$ cat src/rtl/clk_div_n.sv
// Programmable 50%-duty integer clock divider (N = 2..2^W-1, odd or even).
// Define CLK_DIV_N_ERR_EN to add the div_err flag for rejected divisor loads.
module clk_div_n #(
  parameter int W         = 8,
  parameter int DIV_RESET = 5
) (
  input  logic         clk_in,
  input  logic         rst_in,
  input  logic         en,
  input  logic [W-1:0] div_in,
  input  logic         div_load,
  output logic         clk_out,
  output logic [W-1:0] div_act,
  output logic         div_pend,
`ifdef CLK_DIV_N_ERR_EN
  output logic         div_err,
`endif
  output logic         period_tick
);

  localparam logic [W-1:0] DIV_RST = W'(DIV_RESET);

  logic [W-1:0] r_cnt;
  logic [W-1:0] r_pend_val;
  logic         r_hi;
  logic         r_nf;

  logic [W-1:0] w_last;
  logic [W-1:0] w_mid;
  logic         w_load_ok;
  logic         w_bnd;
  logic         w_halt;
  logic         w_apply;

  // w_mid is the last count of the high phase: N/2 for even N, (N+1)/2 for odd N.
  assign w_last    = div_act - W'(1);
  assign w_mid     = (div_act >> 1) + W'(div_act[0]);
  assign w_load_ok = div_load && (div_in > W'(1));
  assign w_bnd     = (r_cnt == w_last);
  assign w_halt    = (r_cnt == '0) && !en;
  assign w_apply   = w_bnd || w_halt;

  assign period_tick = !rst_in && en && (r_cnt == '0);

  // The negedge flag only masks the final half cycle of an odd high phase, so
  // every transition of clk_out comes from exactly one flop changing.
  assign clk_out = r_hi & ~r_nf;

  // Rising-edge stage: counter, high-phase level, divisor bookkeeping
  always_ff @(posedge clk_in) begin
    if (rst_in) begin
      r_cnt    <= '0;
      r_hi     <= 1'b0;
      div_act  <= DIV_RST;
      div_pend <= 1'b0;
    end else begin
      if (r_cnt == '0)
        r_cnt <= en ? W'(1) : '0;
      else if (w_bnd)
        r_cnt <= '0;
      else
        r_cnt <= r_cnt + W'(1);

      if (r_cnt == '0)
        r_hi <= en;
      else if (r_cnt == w_mid)
        r_hi <= 1'b0;

      if (w_apply) begin
        if (w_load_ok)
          div_act <= div_in;
        else if (div_pend)
          div_act <= r_pend_val;
        div_pend <= 1'b0;
      end else if (w_load_ok) begin
        div_pend <= 1'b1;
      end
    end
  end

  always_ff @(posedge clk_in) begin
    if (w_load_ok)
      r_pend_val <= div_in;
  end

  // Falling-edge stage: half-cycle fall for odd divisors
  always_ff @(negedge clk_in) begin
    if (rst_in)
      r_nf <= 1'b0;
    else
      r_nf <= div_act[0] && (r_cnt == w_mid);
  end

`ifdef CLK_DIV_N_ERR_EN
  always_ff @(posedge clk_in) begin
    if (rst_in)
      div_err <= 1'b0;
    else if (div_load)
      div_err <= !w_load_ok;
  end
`endif

endmodule

$ cat config.mk
export PLATFORM = asap7
export DESIGN_NAME = clk_div_n
export DESIGN_NICKNAME = d
export VERILOG_FILES = /design/src/rtl/clk_div_n.sv
export SDC_FILE = /design/constraint.sdc
export NUM_CORES = 1
export LEC_CHECK = 0
export BUFFER_PORTS_ARGS = -buffer_cell BUFx2_ASAP7_75t_R
export CAP_MARGIN = 40
export CORE_AREA = 1 1 11.9 7.8
export CORNER = BC
export CTS_BUF_LIST = BUFx4_ASAP7_75t_R BUFx8_ASAP7_75t_R
export CTS_CLUSTER_SIZE = 12
export DETAILED_ROUTE_END_ITERATION = 12
export DIE_AREA = 0 0 12.9 8.8
export PLACE_DENSITY = 0.62
export SLEW_MARGIN = 0
export SYNTH_ARGS = -nofsm -noshare
export SYNTH_HDL_FRONTEND = slang
export SYNTH_SLANG_ARGS = --single-unit
$ cat constraint.sdc
# times in ps, capacitances in fF
create_clock -name clk_in -period 730 [get_ports clk_in]
set_clock_uncertainty 10 [all_clocks]
set_input_delay 109.5 -clock clk_in [delete_from_list [all_inputs] [get_ports clk_in]]
set_output_delay 109.5 -clock clk_in [all_outputs]
set_load 1 [all_outputs]
==> results.md, run 1 <==
- The number of hold violations in the final report is 0.
- The maximum vdd drop is 0.00198 V.
- For the worst setup path, the data required time is 400 ps.
- The mean area per synthesized cell is 0.127 um^2.
- After synthesis the cells add up to 25.1 um^2.
- Among all flip-flop cells after synthesis, the most frequent one is DFFHQNx1_ASAP7_75t_R.
- Detailed placement ended at an HPWL of 353 um.
- The detailed router finished its first iteration with 35 violations.
- The async set-or-reset flop fraction in the synthesized netlist is 0%.
- The flow ran to the end, and the final reports show no timing, DRC or antenna violations.
- The max-slew violation count is 0.
- The portion of synthesized cell area occupied by the leading cell type is 30.2%.
- The most used routing layer in global routing is M2.
- The width of the chip is 12.9 um.
- The post-synthesis register bit count is 27.
- CTS saw 27 sinks.
- The via count of the first global-routing pass was 1474.
- The number of max-cap violations is 0.
- Routability-driven placement finished with a final weighted congestion of 0.547.
- The ratio of total power to cell area is 5390 nW/um^2.
- The clock network burns 19.0% of the power.
- Clock latency on the worst-skew pair, taken at its later pin, is 42 ps.
- The global-route track usage on M2 is 14.2%.
- The initial utilization of the core area, before any placement, comes to 35.7%.
- Entering global routing, the biggest net connects 16 pins.
- The CTS tree is done.
- The detail route stage leaves a number of antenna-violating nets equal to 0.
- The analysis attributes to cell leakage a power of 17.3 nW.
- From bottom edge to top edge, the die measures 8.80 um.
- The full die area is 114 um^2.
- For this design the total switching power over the nets is 47.9 uW.
- The most numerous cell on the critical path is OR4x1_ASAP7_75t_R.
- The core box area is 70.3 um^2.
- The library cells used most frequently in the layout, excluding fill and tap cells, are DFFHQNx1_ASAP7_75t_R (26), BUFx2_ASAP7_75t_R (22), AO21x1_ASAP7_75t_R (18), INVx1_ASAP7_75t_R (17), NAND2x1_ASAP7_75t_R (17).
- The number of standard cells after synthesis is 197.
- The number of hold buffers added after CTS was 0.
- The total grt overflow is 0.
- The layout cell share with drive strength beyond 1 is 36.7%.
- In the post-route analysis, the smallest setup slack over all paths is 121 ps.
- The proportion of power drawn by flip-flops and latches is 48.0%.
- Along the worst path, the maximum fanout reaches 9.
- The Yosys warning count is 1.
- The setup path with the least slack is of type reg2reg.
- The remaining routing DRC violations is 0.
- The number of antenna diodes in the final layout is 0.
- In the global route stage, M3 resource usage came out at 7.30%.
- Leaving out fill and tap cells, the most frequent cell in the layout is DFFHQNx1_ASAP7_75t_R.
- The combinational share of power is 32.9%.
- The number of setup violations in the final report is 0.
- Using the TritonRoute via totals, the vias-per-cell ratio works out to 6.41.
- Compared with the post-synthesis result, the final layout area differs by 8.72%.
- The total CTS buffers is 3.
- The proportion of synthesized chip area in sequential cells is 31.4%.
- The number of placement rows is 24.
- The H-tree depth is 1.
- The cell chosen for the clock root is BUFx4_ASAP7_75t_R.
- The first-pass GRT wire length is 729 um.
- Timing analysis after detailed placement gives a worst setup slack of 121 ps.
- The pre-antenna-repair detailed-routing pass consisted of 3 iterations.
- The classification of the worst-slack hold path is reg2reg.
- The detailed-route wire length is 452 um.
- The clock-pin slew reported for the worst setup and hold paths after clock tree synthesis is 22 ps.
- The net count of the finished layout is 223.
- The data arrival time at the worst-slack endpoint is 279 ps.
- The largest single stage delay on the critical path is 60 ps.
- Net switching is 32.6% of the power.
- Ranked by total cell area, the synthesized netlist is headed by DFFHQNx1_ASAP7_75t_R (30%), XNOR2x2_ASAP7_75t_R (8.3%), AO21x1_ASAP7_75t_R (6.3%).
- STA classifies the critical path startpoint as a flop.
- Counting distinct cell types in the post-synthesis netlist gives 30.
- For the pin with the worst max-slew slack, the measured transition is 79.8 ps.
- The clock passes through at most 2 buffers.
- Across all layers, the routed design uses 1655 vias.
- The filler cell count in the final layout is 349.
- Input and output buffers added on the ports amount to 22.
- Setup repair after global routing left no endpoint under its margin.
- The number of placed I/O pins is 23.
- The endpoint type of the worst setup path is a flop.
- The critical path's slowest cell is DFFHQNx1_ASAP7_75t_R.
- Post-CTS timing repair inserted 0 buffers for setup.
- The most area-hungry cell type in the Yosys netlist is DFFHQNx1_ASAP7_75t_R.
- For the final routed database, the setup TNS stands at 0 ps.
- The internal power of the cells totals 99.2 uW.
- The number of gates resized after cts is 0.
- The worst relative slew slack is 75.1%.
- The M4 track demand over resource is 1.81%.
- The number of nets in the synthesized netlist is 209.
- In the global route stage, overall resource usage came out at 5.02%.
- Dividing the detail-routed wire length by the instance count gives 1.75 um.
- Across all hold checks on the routed design, the worst slack comes to 35.7 ps.
- The critical path goes through OR4x1, OR4x1, OR4x1, OA211x2, OR5x1, NOR3x1.
-- Yosys cell counts (all sizes together) (5+ instances only) --
master and count:
AO21 19, NAND2 18, XOR2 9, OR4 5, OR3 7, AND5 6
BUF 13, INV 17, XNOR2 13, AND2 5, OAI21 7, NOR2 10
AND3 10, OR2 14, DFFHQN 26
-- registers in the layout (all words and copies together) (netlist names) --
signal and flops:
div_act 8, div_pend 1, r_cnt 8, r_hi 1, r_nf 1, r_pend_val 8
-- power groups by stage --
stage / sequential, mW / combinational (mW) / clock (mW)
after global placement: 0.0728 / 0.0486 / 0
after floorplan: 0.0677 / 0.0481 / 0
final: 0.0707 / 0.0485 / 0.0280
after CTS: 0.0707 / 0.0488 / 0.0284
after global routing: 0.0712 / 0.0509 / 0.0295
after detailed placement: 0.0729 / 0.0486 / 0
-- per-stage QoR --
| step | area (um^2) | util (%) | power, mW | cells |
|---|---|---|---|---|
| floorplan | 25.1 | - | 0.116 | 197 |
| global placement | 26.9 | 38.3 | 0.121 | 254 |
| detailed placement | 26.9 | 38.3 | 0.121 | 254 |
| CTS | 27.3 | 38.8 | 0.148 | 258 |
| global route | 27.3 | 38.8 | 0.152 | 258 |
| finish | 27.3 | 38.8 | 0.147 | 258 |
-- final cells by class --
type	count	area [um^2]	share of cell area, %
clock buffer	3	0.306	1.12
clock inverter	1	0.0583	0.214
inverter	17	0.744	2.73
multi-input combinational	140	15.3	56.1
sequential	27	7.87	28.9
tap	48	1.40	5.13
timing repair buffer	22	1.60	5.88
-- path summary, 6_finish.rpt --
path,slack [ps],start,cells past startpoint,end
max,121,div_act[0]$_SDFFE_PP1P_,6,r_nf$_SDFF_NP0_
min,36,r_pend_val[0]$_DFFE_PP_,2,r_pend_val[0]$_DFFE_PP_
max reg2reg,121,div_act[0]$_SDFFE_PP1P_,6,r_nf$_SDFF_NP0_
min reg2reg,36,r_pend_val[0]$_DFFE_PP_,2,r_pend_val[0]$_DFFE_PP_
-- worst max-delay path: cells and delay by family (launching register included) --
kind               cells  cell delay [ps]
AOI/OAI and AO/OA      1               26
DFF                    1               60
and+or+nand+nor        5              150
-- routing by layer --
metal / wire, um / part of all wire (%)
M2: 230 / 51
M3: 162 / 36
M5: 21 / 4.6
M6: 0 / 0
M4: 37 / 8.2
M7: 0 / 0
-- kinds of logic (layout without fill, tap and decap cells) --
group	Yosys count	in the layout	share of synthesized area (%)
AO/OA/AOI/OAI	37	37	16.3
flip-flops	27	27	31.4
buffers and inverters	30	43	7.67
AND/OR/NAND/NOR	81	81	30.6
XOR/XNOR	22	22	14.1
Power figures use the tool's default switching activity.
==> run 2, diff against run 1 <==
--- a/config.mk
+++ b/config.mk
@@ -13,7 +13,7 @@
 export CTS_CLUSTER_SIZE = 12
 export DETAILED_ROUTE_END_ITERATION = 12
 export DIE_AREA = 0 0 12.9 8.8
-export PLACE_DENSITY = 0.62
+export PLACE_DENSITY = 0.64
 export SLEW_MARGIN = 0
 export SYNTH_ARGS = -nofsm -noshare
 export SYNTH_HDL_FRONTEND = slang
==> constraint.sdc (replaced) <==
# times in ps, capacitances in fF
create_clock -name clk_in -period 540 [get_ports clk_in]
set_clock_uncertainty 10 [all_clocks]
set_input_delay 81 -clock clk_in [delete_from_list [all_inputs] [get_ports clk_in]]
set_output_delay 81 -clock clk_in [all_outputs]
set_load 1 [all_outputs]
==> run 2 against run 1 <==
Compared with the run above: setup slack got worse by 68 ps; via count rose by 5.7%; register-to-register slack got worse by 68 ps; combinational power rose by 46%; clock-buffer cell count rose by 1; sequential share of layout area fell by 0.41 points; critical path type unchanged; largest power group unchanged; highest routed layer unchanged.
==> results.md, run 2 (synthesized netlist as in run 1, its figures left out) <==
- The flow ran to the end, and the final reports show no timing, DRC or antenna violations.
- The via count of the first global-routing pass is 1526 (+3.5%).
- In this run the worst setup path begins at div_act[3]$_SDFFE_PP0P_.
- The detailed-route wire length was 468 um (+3.5%).
- The final setup slack of the worst path is 52.9 ps (-68.2 ps).
- The number of gates resized after cts was 0 (unchanged).
- The number of detailed-routing iterations run before antenna repair is 3 (unchanged).
- The total CTS buffers is 3 (unchanged).
- The routed via count is 1750 (+5.7%).
- The count of nets left with antenna violations after detail routing is 0 (unchanged).
- In the layout the commonest cells are DFFHQNx1_ASAP7_75t_R (26), BUFx2_ASAP7_75t_R (22), AO21x1_ASAP7_75t_R (18), INVx1_ASAP7_75t_R (17), NAND2x1_ASAP7_75t_R (17).
- The hold-fix buffer count after cts came to 0 (unchanged).
- The end of the worst register-to-register path is r_nf$_SDFF_NP0_.
- The worst-case clock buffer depth came to 2 (unchanged).
- The number of setup violations in the final report is 0 (unchanged).
- The worst relative slew slack came to 75.7% (+0.63 points).
- The overall global routing resource usage is 5.09% (+0.070 points).
- The routed length on M4 came to 39 um (+5.4%).
- The full die area came to 114 um^2 (unchanged).
- The ratio of total power to cell area is 7390 nW/um^2 (+37%).
- The number of max-cap violations is 0 (unchanged).
- The final non-filler cell total is 262 (+1.6%).
- The port buffer count is 22 (unchanged).
- The leakage power total is 17.8 nW (+2.8%).
- The core box area came to 70.3 um^2 (unchanged).
- The internal reg-to-reg setup slack came to 53 ps (-68 ps).
- The number of hold violations in the final report is 0 (unchanged).
- The first-pass GRT wire length is 737 um (+1.1%).
- The average wire length per cell after detail routing is 1.79 um (+2.0%).
- The count of nets after finishing came to 227 (+1.8%).
- The tightest hold margin is 36.1 ps (+0.447 ps).
- The number of placement rows is 24 (unchanged).
- The HPWL after detailed placement came to 368 um (+4.2%).
- The largest net degree at the start of global routing is 15 (-1).
- The capture point of the critical path is r_nf$_SDFF_NP0_.
- The largest registers in the layout are div_act (8), r_cnt (8), r_pend_val (8).
- The clock latency at the later pin of the worst-skew pair is 41 ps (about the same).
- The kind of critical path is reg2reg.
- The post-placement worst setup slack came to 51.2 ps (-69.9 ps).
- The layout cell share with drive strength beyond 1 was 37.9% (+1.2 points).
- Setup repair after global routing left no endpoint under its margin.
- The top fanout value on the critical path was 4 (-5).
- The most frequent standard cell in the layout excluding fill and tap cells is DFFHQNx1_ASAP7_75t_R.
- The total clock sinks is 27 (unchanged).
- The endpoint type of the worst setup path is a flop.
- The number of placed I/O pins was 23 (unchanged).
- The weighted congestion reported at the end of routability-driven placement came to 0.542 (-0.93%).
- The area of all placed cells without fillers came to 27.7 um^2 (+1.4%).
- The width of the chip is 12.9 um (unchanged).
- The data arrival time at the worst-slack endpoint is 253 ps (-26 ps).
- The tightest min-delay check is of the reg2reg type.
- The total M3 wirelength after detailed routing is 181 um (+12%).
- The element type at the critical path start is a flop.
- The setup TNS was 0 ps (unchanged).
- The CTS tree is done.
- The number of DRC violations after detailed-routing iteration 0 is 71 (+100%).
- The tree is rooted in a BUFx4_ASAP7_75t_R.
- The depth of the most critical reg-to-reg path is 6 (unchanged).
- The total grt overflow was 0 (unchanged).
- The number of cells in the design after placement came to 258 (+1.6%).
- The area added between synthesis and finish is 10.3%.
- The number of vias per cell was 6.68 (+4.1%).
- The clock-pin slew reported for the worst setup and hold paths after clock tree synthesis is 21 ps (about the same).
- The max-slew violation count is 0 (unchanged).
- The antenna diode count came to 0 (unchanged).
- The initial core utilization is 35.7% (unchanged).
- The number of setup buffers added after CTS is 0 (unchanged).
- The H-tree depth is 1 (unchanged).
- The startpoint identified for the worst register-to-register timing path is div_act[3]$_SDFFE_PP0P_.
- The transition at the pin with the smallest max-transition slack is 77.8 ps (-2.03 ps).
- The die span in y was 8.80 um (unchanged).
- The critical path data required time is 306 ps (-94 ps).
- The length of routed wiring on M2 is 232 um (+0.87%).
- The area after detailed placement was 27.3 um^2 (+1.3%).
- The maximum vdd drop is 0.00199 V (+0.72%).
- The remaining routing DRC violations came to 0 (unchanged).
[run 2: changes by cell type in the layout (fill, tap and decap cells not counted), sizes merged]
cell  before  now
BUF       25   30
INV       18   17
[run 2: worst max-delay path: stages (launching register included)]
cell	delay (ps)
DFFHQNx1_ASAP7_75t_R	40
OR4x1_ASAP7_75t_R	38
OR4x1_ASAP7_75t_R	36
OR4x1_ASAP7_75t_R	27
OA211x2_ASAP7_75t_R	26
OR5x1_ASAP7_75t_R	33
NOR3x1_ASAP7_75t_R	12
[run 2: stage by stage]
stage          util, %  power, mW
3_3_place_gp      38.8      0.166
6_report          39.3      0.204
4_1_cts           39.3      0.205
2_1_floorplan        -      0.157
3_5_place_dp      38.8      0.166
5_1_grt           39.3      0.210
[run 2: power breakdown]
group          total (mW)  internal (mW)  switching (mW)
registers          0.0925         0.0847         0.00778
clock network      0.0411         0.0179          0.0232
logic              0.0708         0.0368          0.0340
[run 2: worst min-delay path by stage]
stage / startpoint / end / cells after the start
after floorplan: r_pend_val[0]$_DFFE_PP_ / r_pend_val[0]$_DFFE_PP_ / 2
after CTS: r_pend_val[0]$_DFFE_PP_ / r_pend_val[0]$_DFFE_PP_ / 2
after global placement: r_pend_val[0]$_DFFE_PP_ / r_pend_val[0]$_DFFE_PP_ / 2
after global routing: r_pend_val[0]$_DFFE_PP_ / r_pend_val[0]$_DFFE_PP_ / 2
after detailed placement: r_pend_val[0]$_DFFE_PP_ / r_pend_val[0]$_DFFE_PP_ / 2
final: r_pend_val[0]$_DFFE_PP_ / r_pend_val[0]$_DFFE_PP_ / 2
[run 2: layout make-up]
type                            instances  area [um^2]
Tap cell                               48         1.40
Inverter                               17        0.744
Timing Repair Buffer                   26         1.95
Sequential cell                        27         7.87
Multi-Input combinational cell        140         15.3
Clock buffer                            4        0.408
Fill cell                             357         42.7
[run 2: routing by layer]
layer,part of all wire [%],GRT usage [%]
M5,3.2,1.26
M3,39,7.58
M2,50,14.5
M6,0,0
M4,8.3,1.67
M7,0,0
==> run 3, diff against run 2 <==
--- a/config.mk
+++ b/config.mk
@@ -7,13 +7,16 @@
 export LEC_CHECK = 0
 export BUFFER_PORTS_ARGS = -buffer_cell BUFx2_ASAP7_75t_R
 export CAP_MARGIN = 40
+export CELL_PAD_IN_SITES_DETAIL_PLACEMENT = 1
+export CELL_PAD_IN_SITES_GLOBAL_PLACEMENT = 1
 export CORE_AREA = 1 1 11.9 7.8
 export CORNER = BC
 export CTS_BUF_LIST = BUFx4_ASAP7_75t_R BUFx8_ASAP7_75t_R
 export CTS_CLUSTER_SIZE = 12
 export DETAILED_ROUTE_END_ITERATION = 12
 export DIE_AREA = 0 0 12.9 8.8
-export PLACE_DENSITY = 0.64
+export PLACE_DENSITY = 0.75
+export SKIP_LAST_GASP = 1
 export SLEW_MARGIN = 0
 export SYNTH_ARGS = -nofsm -noshare
 export SYNTH_HDL_FRONTEND = slang
==> run 3 against run 2 <==
Compared with the run above: largest power group unchanged; die area unchanged; via count shrank 1.2%; critical path depth stayed put; final area is the same; critical path type unchanged; clock power about the same; sequential cell count unchanged; non-clock buffer count unchanged; power increased by 0.25%; setup slack got worse by 0.58 ps; first-iteration DRC count is 54% lower; wire length increased by 7.5%.
==> results.md, run 3 (synthesized netlist as in run 1, its figures left out) <==
- The run finished with clean final reports.
- The final setup slack of the worst path is 52.4 ps (-0.579 ps).
- The area of all placed cells without fillers is 27.7 um^2 (unchanged).
- The number of placement rows is 24 (unchanged).
- Setup repair after global routing left no endpoint under its margin.
- The first-pass GRT wire length is 763 um (+3.5%).
- The H-tree depth is 1 (unchanged).
- The cell chosen for the clock root is BUFx4_ASAP7_75t_R.
- In the final layout, the registers with the most flip-flops are div_act (8), r_cnt (8), r_pend_val (8).
- The number of gates resized after cts came to 0 (unchanged).
- The length of routed wiring on M2 is 257 um (+11%).
- The total M3 wirelength after detailed routing is 194 um (+7.2%).
- The path class of the tightest hold or removal check is reg2reg.
- The critical path goes through OR4x1, OR4x1, OR4x1, OA211x2, OR5x1, NOR3x1.
- The count of nets left with antenna violations after detail routing is 0 (unchanged).
- The critical path data required time is 306 ps (about the same).
- The kind of cell adding the most delay to the critical path is simple AND/OR/NAND/NOR gates.
- The capture point of the critical path is r_nf$_SDFF_NP0_.
- The number of detailed-routing iterations run before antenna repair is 2 (-1).
- The end of the worst register-to-register path is r_nf$_SDFF_NP0_.
- The total CTS buffers is 3 (unchanged).
- The endpoint type of the worst setup path is a flop.
- The die span in y is 8.80 um (unchanged).
- The number of hold violations in the final report is 0 (unchanged).
- The number of DRC violations after detailed-routing iteration 0 is 33 (-54%).
- The HPWL after detailed placement is 400 um (+8.8%).
- The overall global routing resource usage is 5.25% (+0.16 points).
- The leakage power total is 17.8 nW (unchanged).
- The count of nets after finishing is 227 (unchanged).
- The core box area came to 70.3 um^2 (unchanged).
- The area after detailed placement is 27.3 um^2 (unchanged).
- The buffer and inverter count on the worst path is 0 (unchanged).
- The average wire length per cell after detail routing is 1.92 um (+7.5%).
- The post-placement worst setup slack is 50.0 ps (-1.21 ps).
- The area added between synthesis and finish is 10.3% (unchanged).
- The total clock sinks is 27 (unchanged).
- The layout cell share with drive strength beyond 1 was 37.9% (unchanged).
- The detailed-route wire length came to 503 um (+7.5%).
- The largest net degree at the start of global routing was 15 (unchanged).
- The full die area is 114 um^2 (unchanged).
- The weighted congestion reported at the end of routability-driven placement was 0.550 (+1.4%).
- The clock-pin slew reported for the worst setup and hold paths after clock tree synthesis came to 22 ps (about the same).
- The antenna diode count is 0 (unchanged).
- The via count of the first global-routing pass was 1587 (+4.0%).
- The port buffer count is 22 (unchanged).
- The depth of the most critical reg-to-reg path is 6 (unchanged).
- The max-slew violation count is 0 (unchanged).
- The hold-fix buffer count after cts is 0 (unchanged).
- The worst-case clock buffer depth came to 2 (unchanged).
- The number of vias per cell is 6.60 (-1.2%).
- The internal reg-to-reg setup slack was 52 ps (about the same).
- The clock latency at the later pin of the worst-skew pair came to 41 ps (about the same).
- The kind of critical path is reg2reg.
- The transition at the pin with the smallest max-transition slack is 79.0 ps (+1.19 ps).
- The width of the chip was 12.9 um (unchanged).
- The total grt overflow is 0 (unchanged).
- The routed length on M4 came to 28 um (-28%).
- The most frequent standard cell in the layout excluding fill and tap cells is DFFHQNx1_ASAP7_75t_R.
- The maximum vdd drop was 0.00289 V (+45%).
- In this run the critical register-to-register path is launched from div_act[2]$_SDFFE_PP1P_.
- In the layout the commonest cells are DFFHQNx1_ASAP7_75t_R (26), BUFx2_ASAP7_75t_R (22), AO21x1_ASAP7_75t_R (18), INVx1_ASAP7_75t_R (17), NAND2x1_ASAP7_75t_R (17).
- The number of setup violations in the final report is 0 (unchanged).
- The routed via count is 1729 (-1.2%).
- The remaining routing DRC violations came to 0 (unchanged).
- The number of max-cap violations came to 0 (unchanged).
- For this design, the slowest cell found on the critical path is DFFHQNx1_ASAP7_75t_R.
- The number of placed I/O pins is 23 (unchanged).
- The largest stage delay on the critical path was 41 ps (about the same).
- The data arrival time at the worst-slack endpoint is 254 ps (about the same).
- The top fanout value on the critical path is 4 (unchanged).
- The worst relative slew slack is 75.3% (-0.37 points).
- The ratio of total power to cell area is 7410 nW/um^2 (+0.25%).
- By instance count, the cell type seen most on the critical path is OR4x1_ASAP7_75t_R.
- The initial core utilization is 35.7% (unchanged).
- The launching element of the worst setup path is div_act[2]$_SDFFE_PP1P_.
- The number of logic stages on the critical path including buffering is 6 (unchanged).
- TritonCTS built the clock tree.
- The number of setup buffers added after CTS is 0 (unchanged).
- The setup TNS came to 0 ps (unchanged).
- STA classifies the critical path startpoint as a flop.
-- run 3: cell counts in the layout (fill, tap and decap cells not counted) --
No cell type changed its count.
-- run 3: metrics by stage --
stage          util, %  instances  power, mW  hold WS, ps
2_1_floorplan        -        197      0.157         34.1
3_3_place_gp      38.8        258      0.166         35.4
3_5_place_dp      38.8        258      0.167         35.9
4_1_cts           39.3        262      0.206         36.6
5_1_grt           39.3        262      0.211         38.3
6_report          39.3        262      0.205         37.0
-- run 3: where the power goes --
part	total [mW]	leakage, nW	internal (mW)	switching [mW]
Clock	0.0412	0.304	0.0179	0.0233
Sequential	0.0927	4.27	0.0847	0.00798
Combinational	0.0711	13.2	0.0368	0.0343
Total	0.205	17.8	0.139	0.0656
-- run 3: tightest hold or removal path: stages, from the launching register on --
cell and delay, ps:
DFFHQNx1_ASAP7_75t_R 37, INVx1_ASAP7_75t_R 7, OA21x2_ASAP7_75t_R 17
-- run 3: how the worst min path moves through the flow --
stage	from	to	slack, ps	cells after the start
finish	r_pend_val[0]$_DFFE_PP_	r_pend_val[0]$_DFFE_PP_	37	2
global route	r_pend_val[0]$_DFFE_PP_	r_pend_val[0]$_DFFE_PP_	38	2
CTS	r_pend_val[0]$_DFFE_PP_	r_pend_val[0]$_DFFE_PP_	37	2
detailed placement	r_pend_val[0]$_DFFE_PP_	r_pend_val[0]$_DFFE_PP_	36	2
global placement	r_pend_val[0]$_DFFE_PP_	r_pend_val[0]$_DFFE_PP_	35	2
floorplan	r_pend_val[0]$_DFFE_PP_	r_pend_val[0]$_DFFE_PP_	34	2
-- run 3: area by class of cell --
cell class	count	area, um^2
fill	439	42.7
multi-input combinational	140	15.3
sequential	27	7.87
timing repair buffer	26	1.95
tap	48	1.40
inverter	17	0.744
clock buffer	4	0.408
-- run 3: routing by layer --
layer	share of wire, %	GRT usage [%]	vias to the layer above
M4	5.6	1.17	18
M6	0	0	0
M1	-	-	695
M2	51	14.9	943
M7	0	0	-
M5	4.6	1.71	0
M3	39	7.99	73
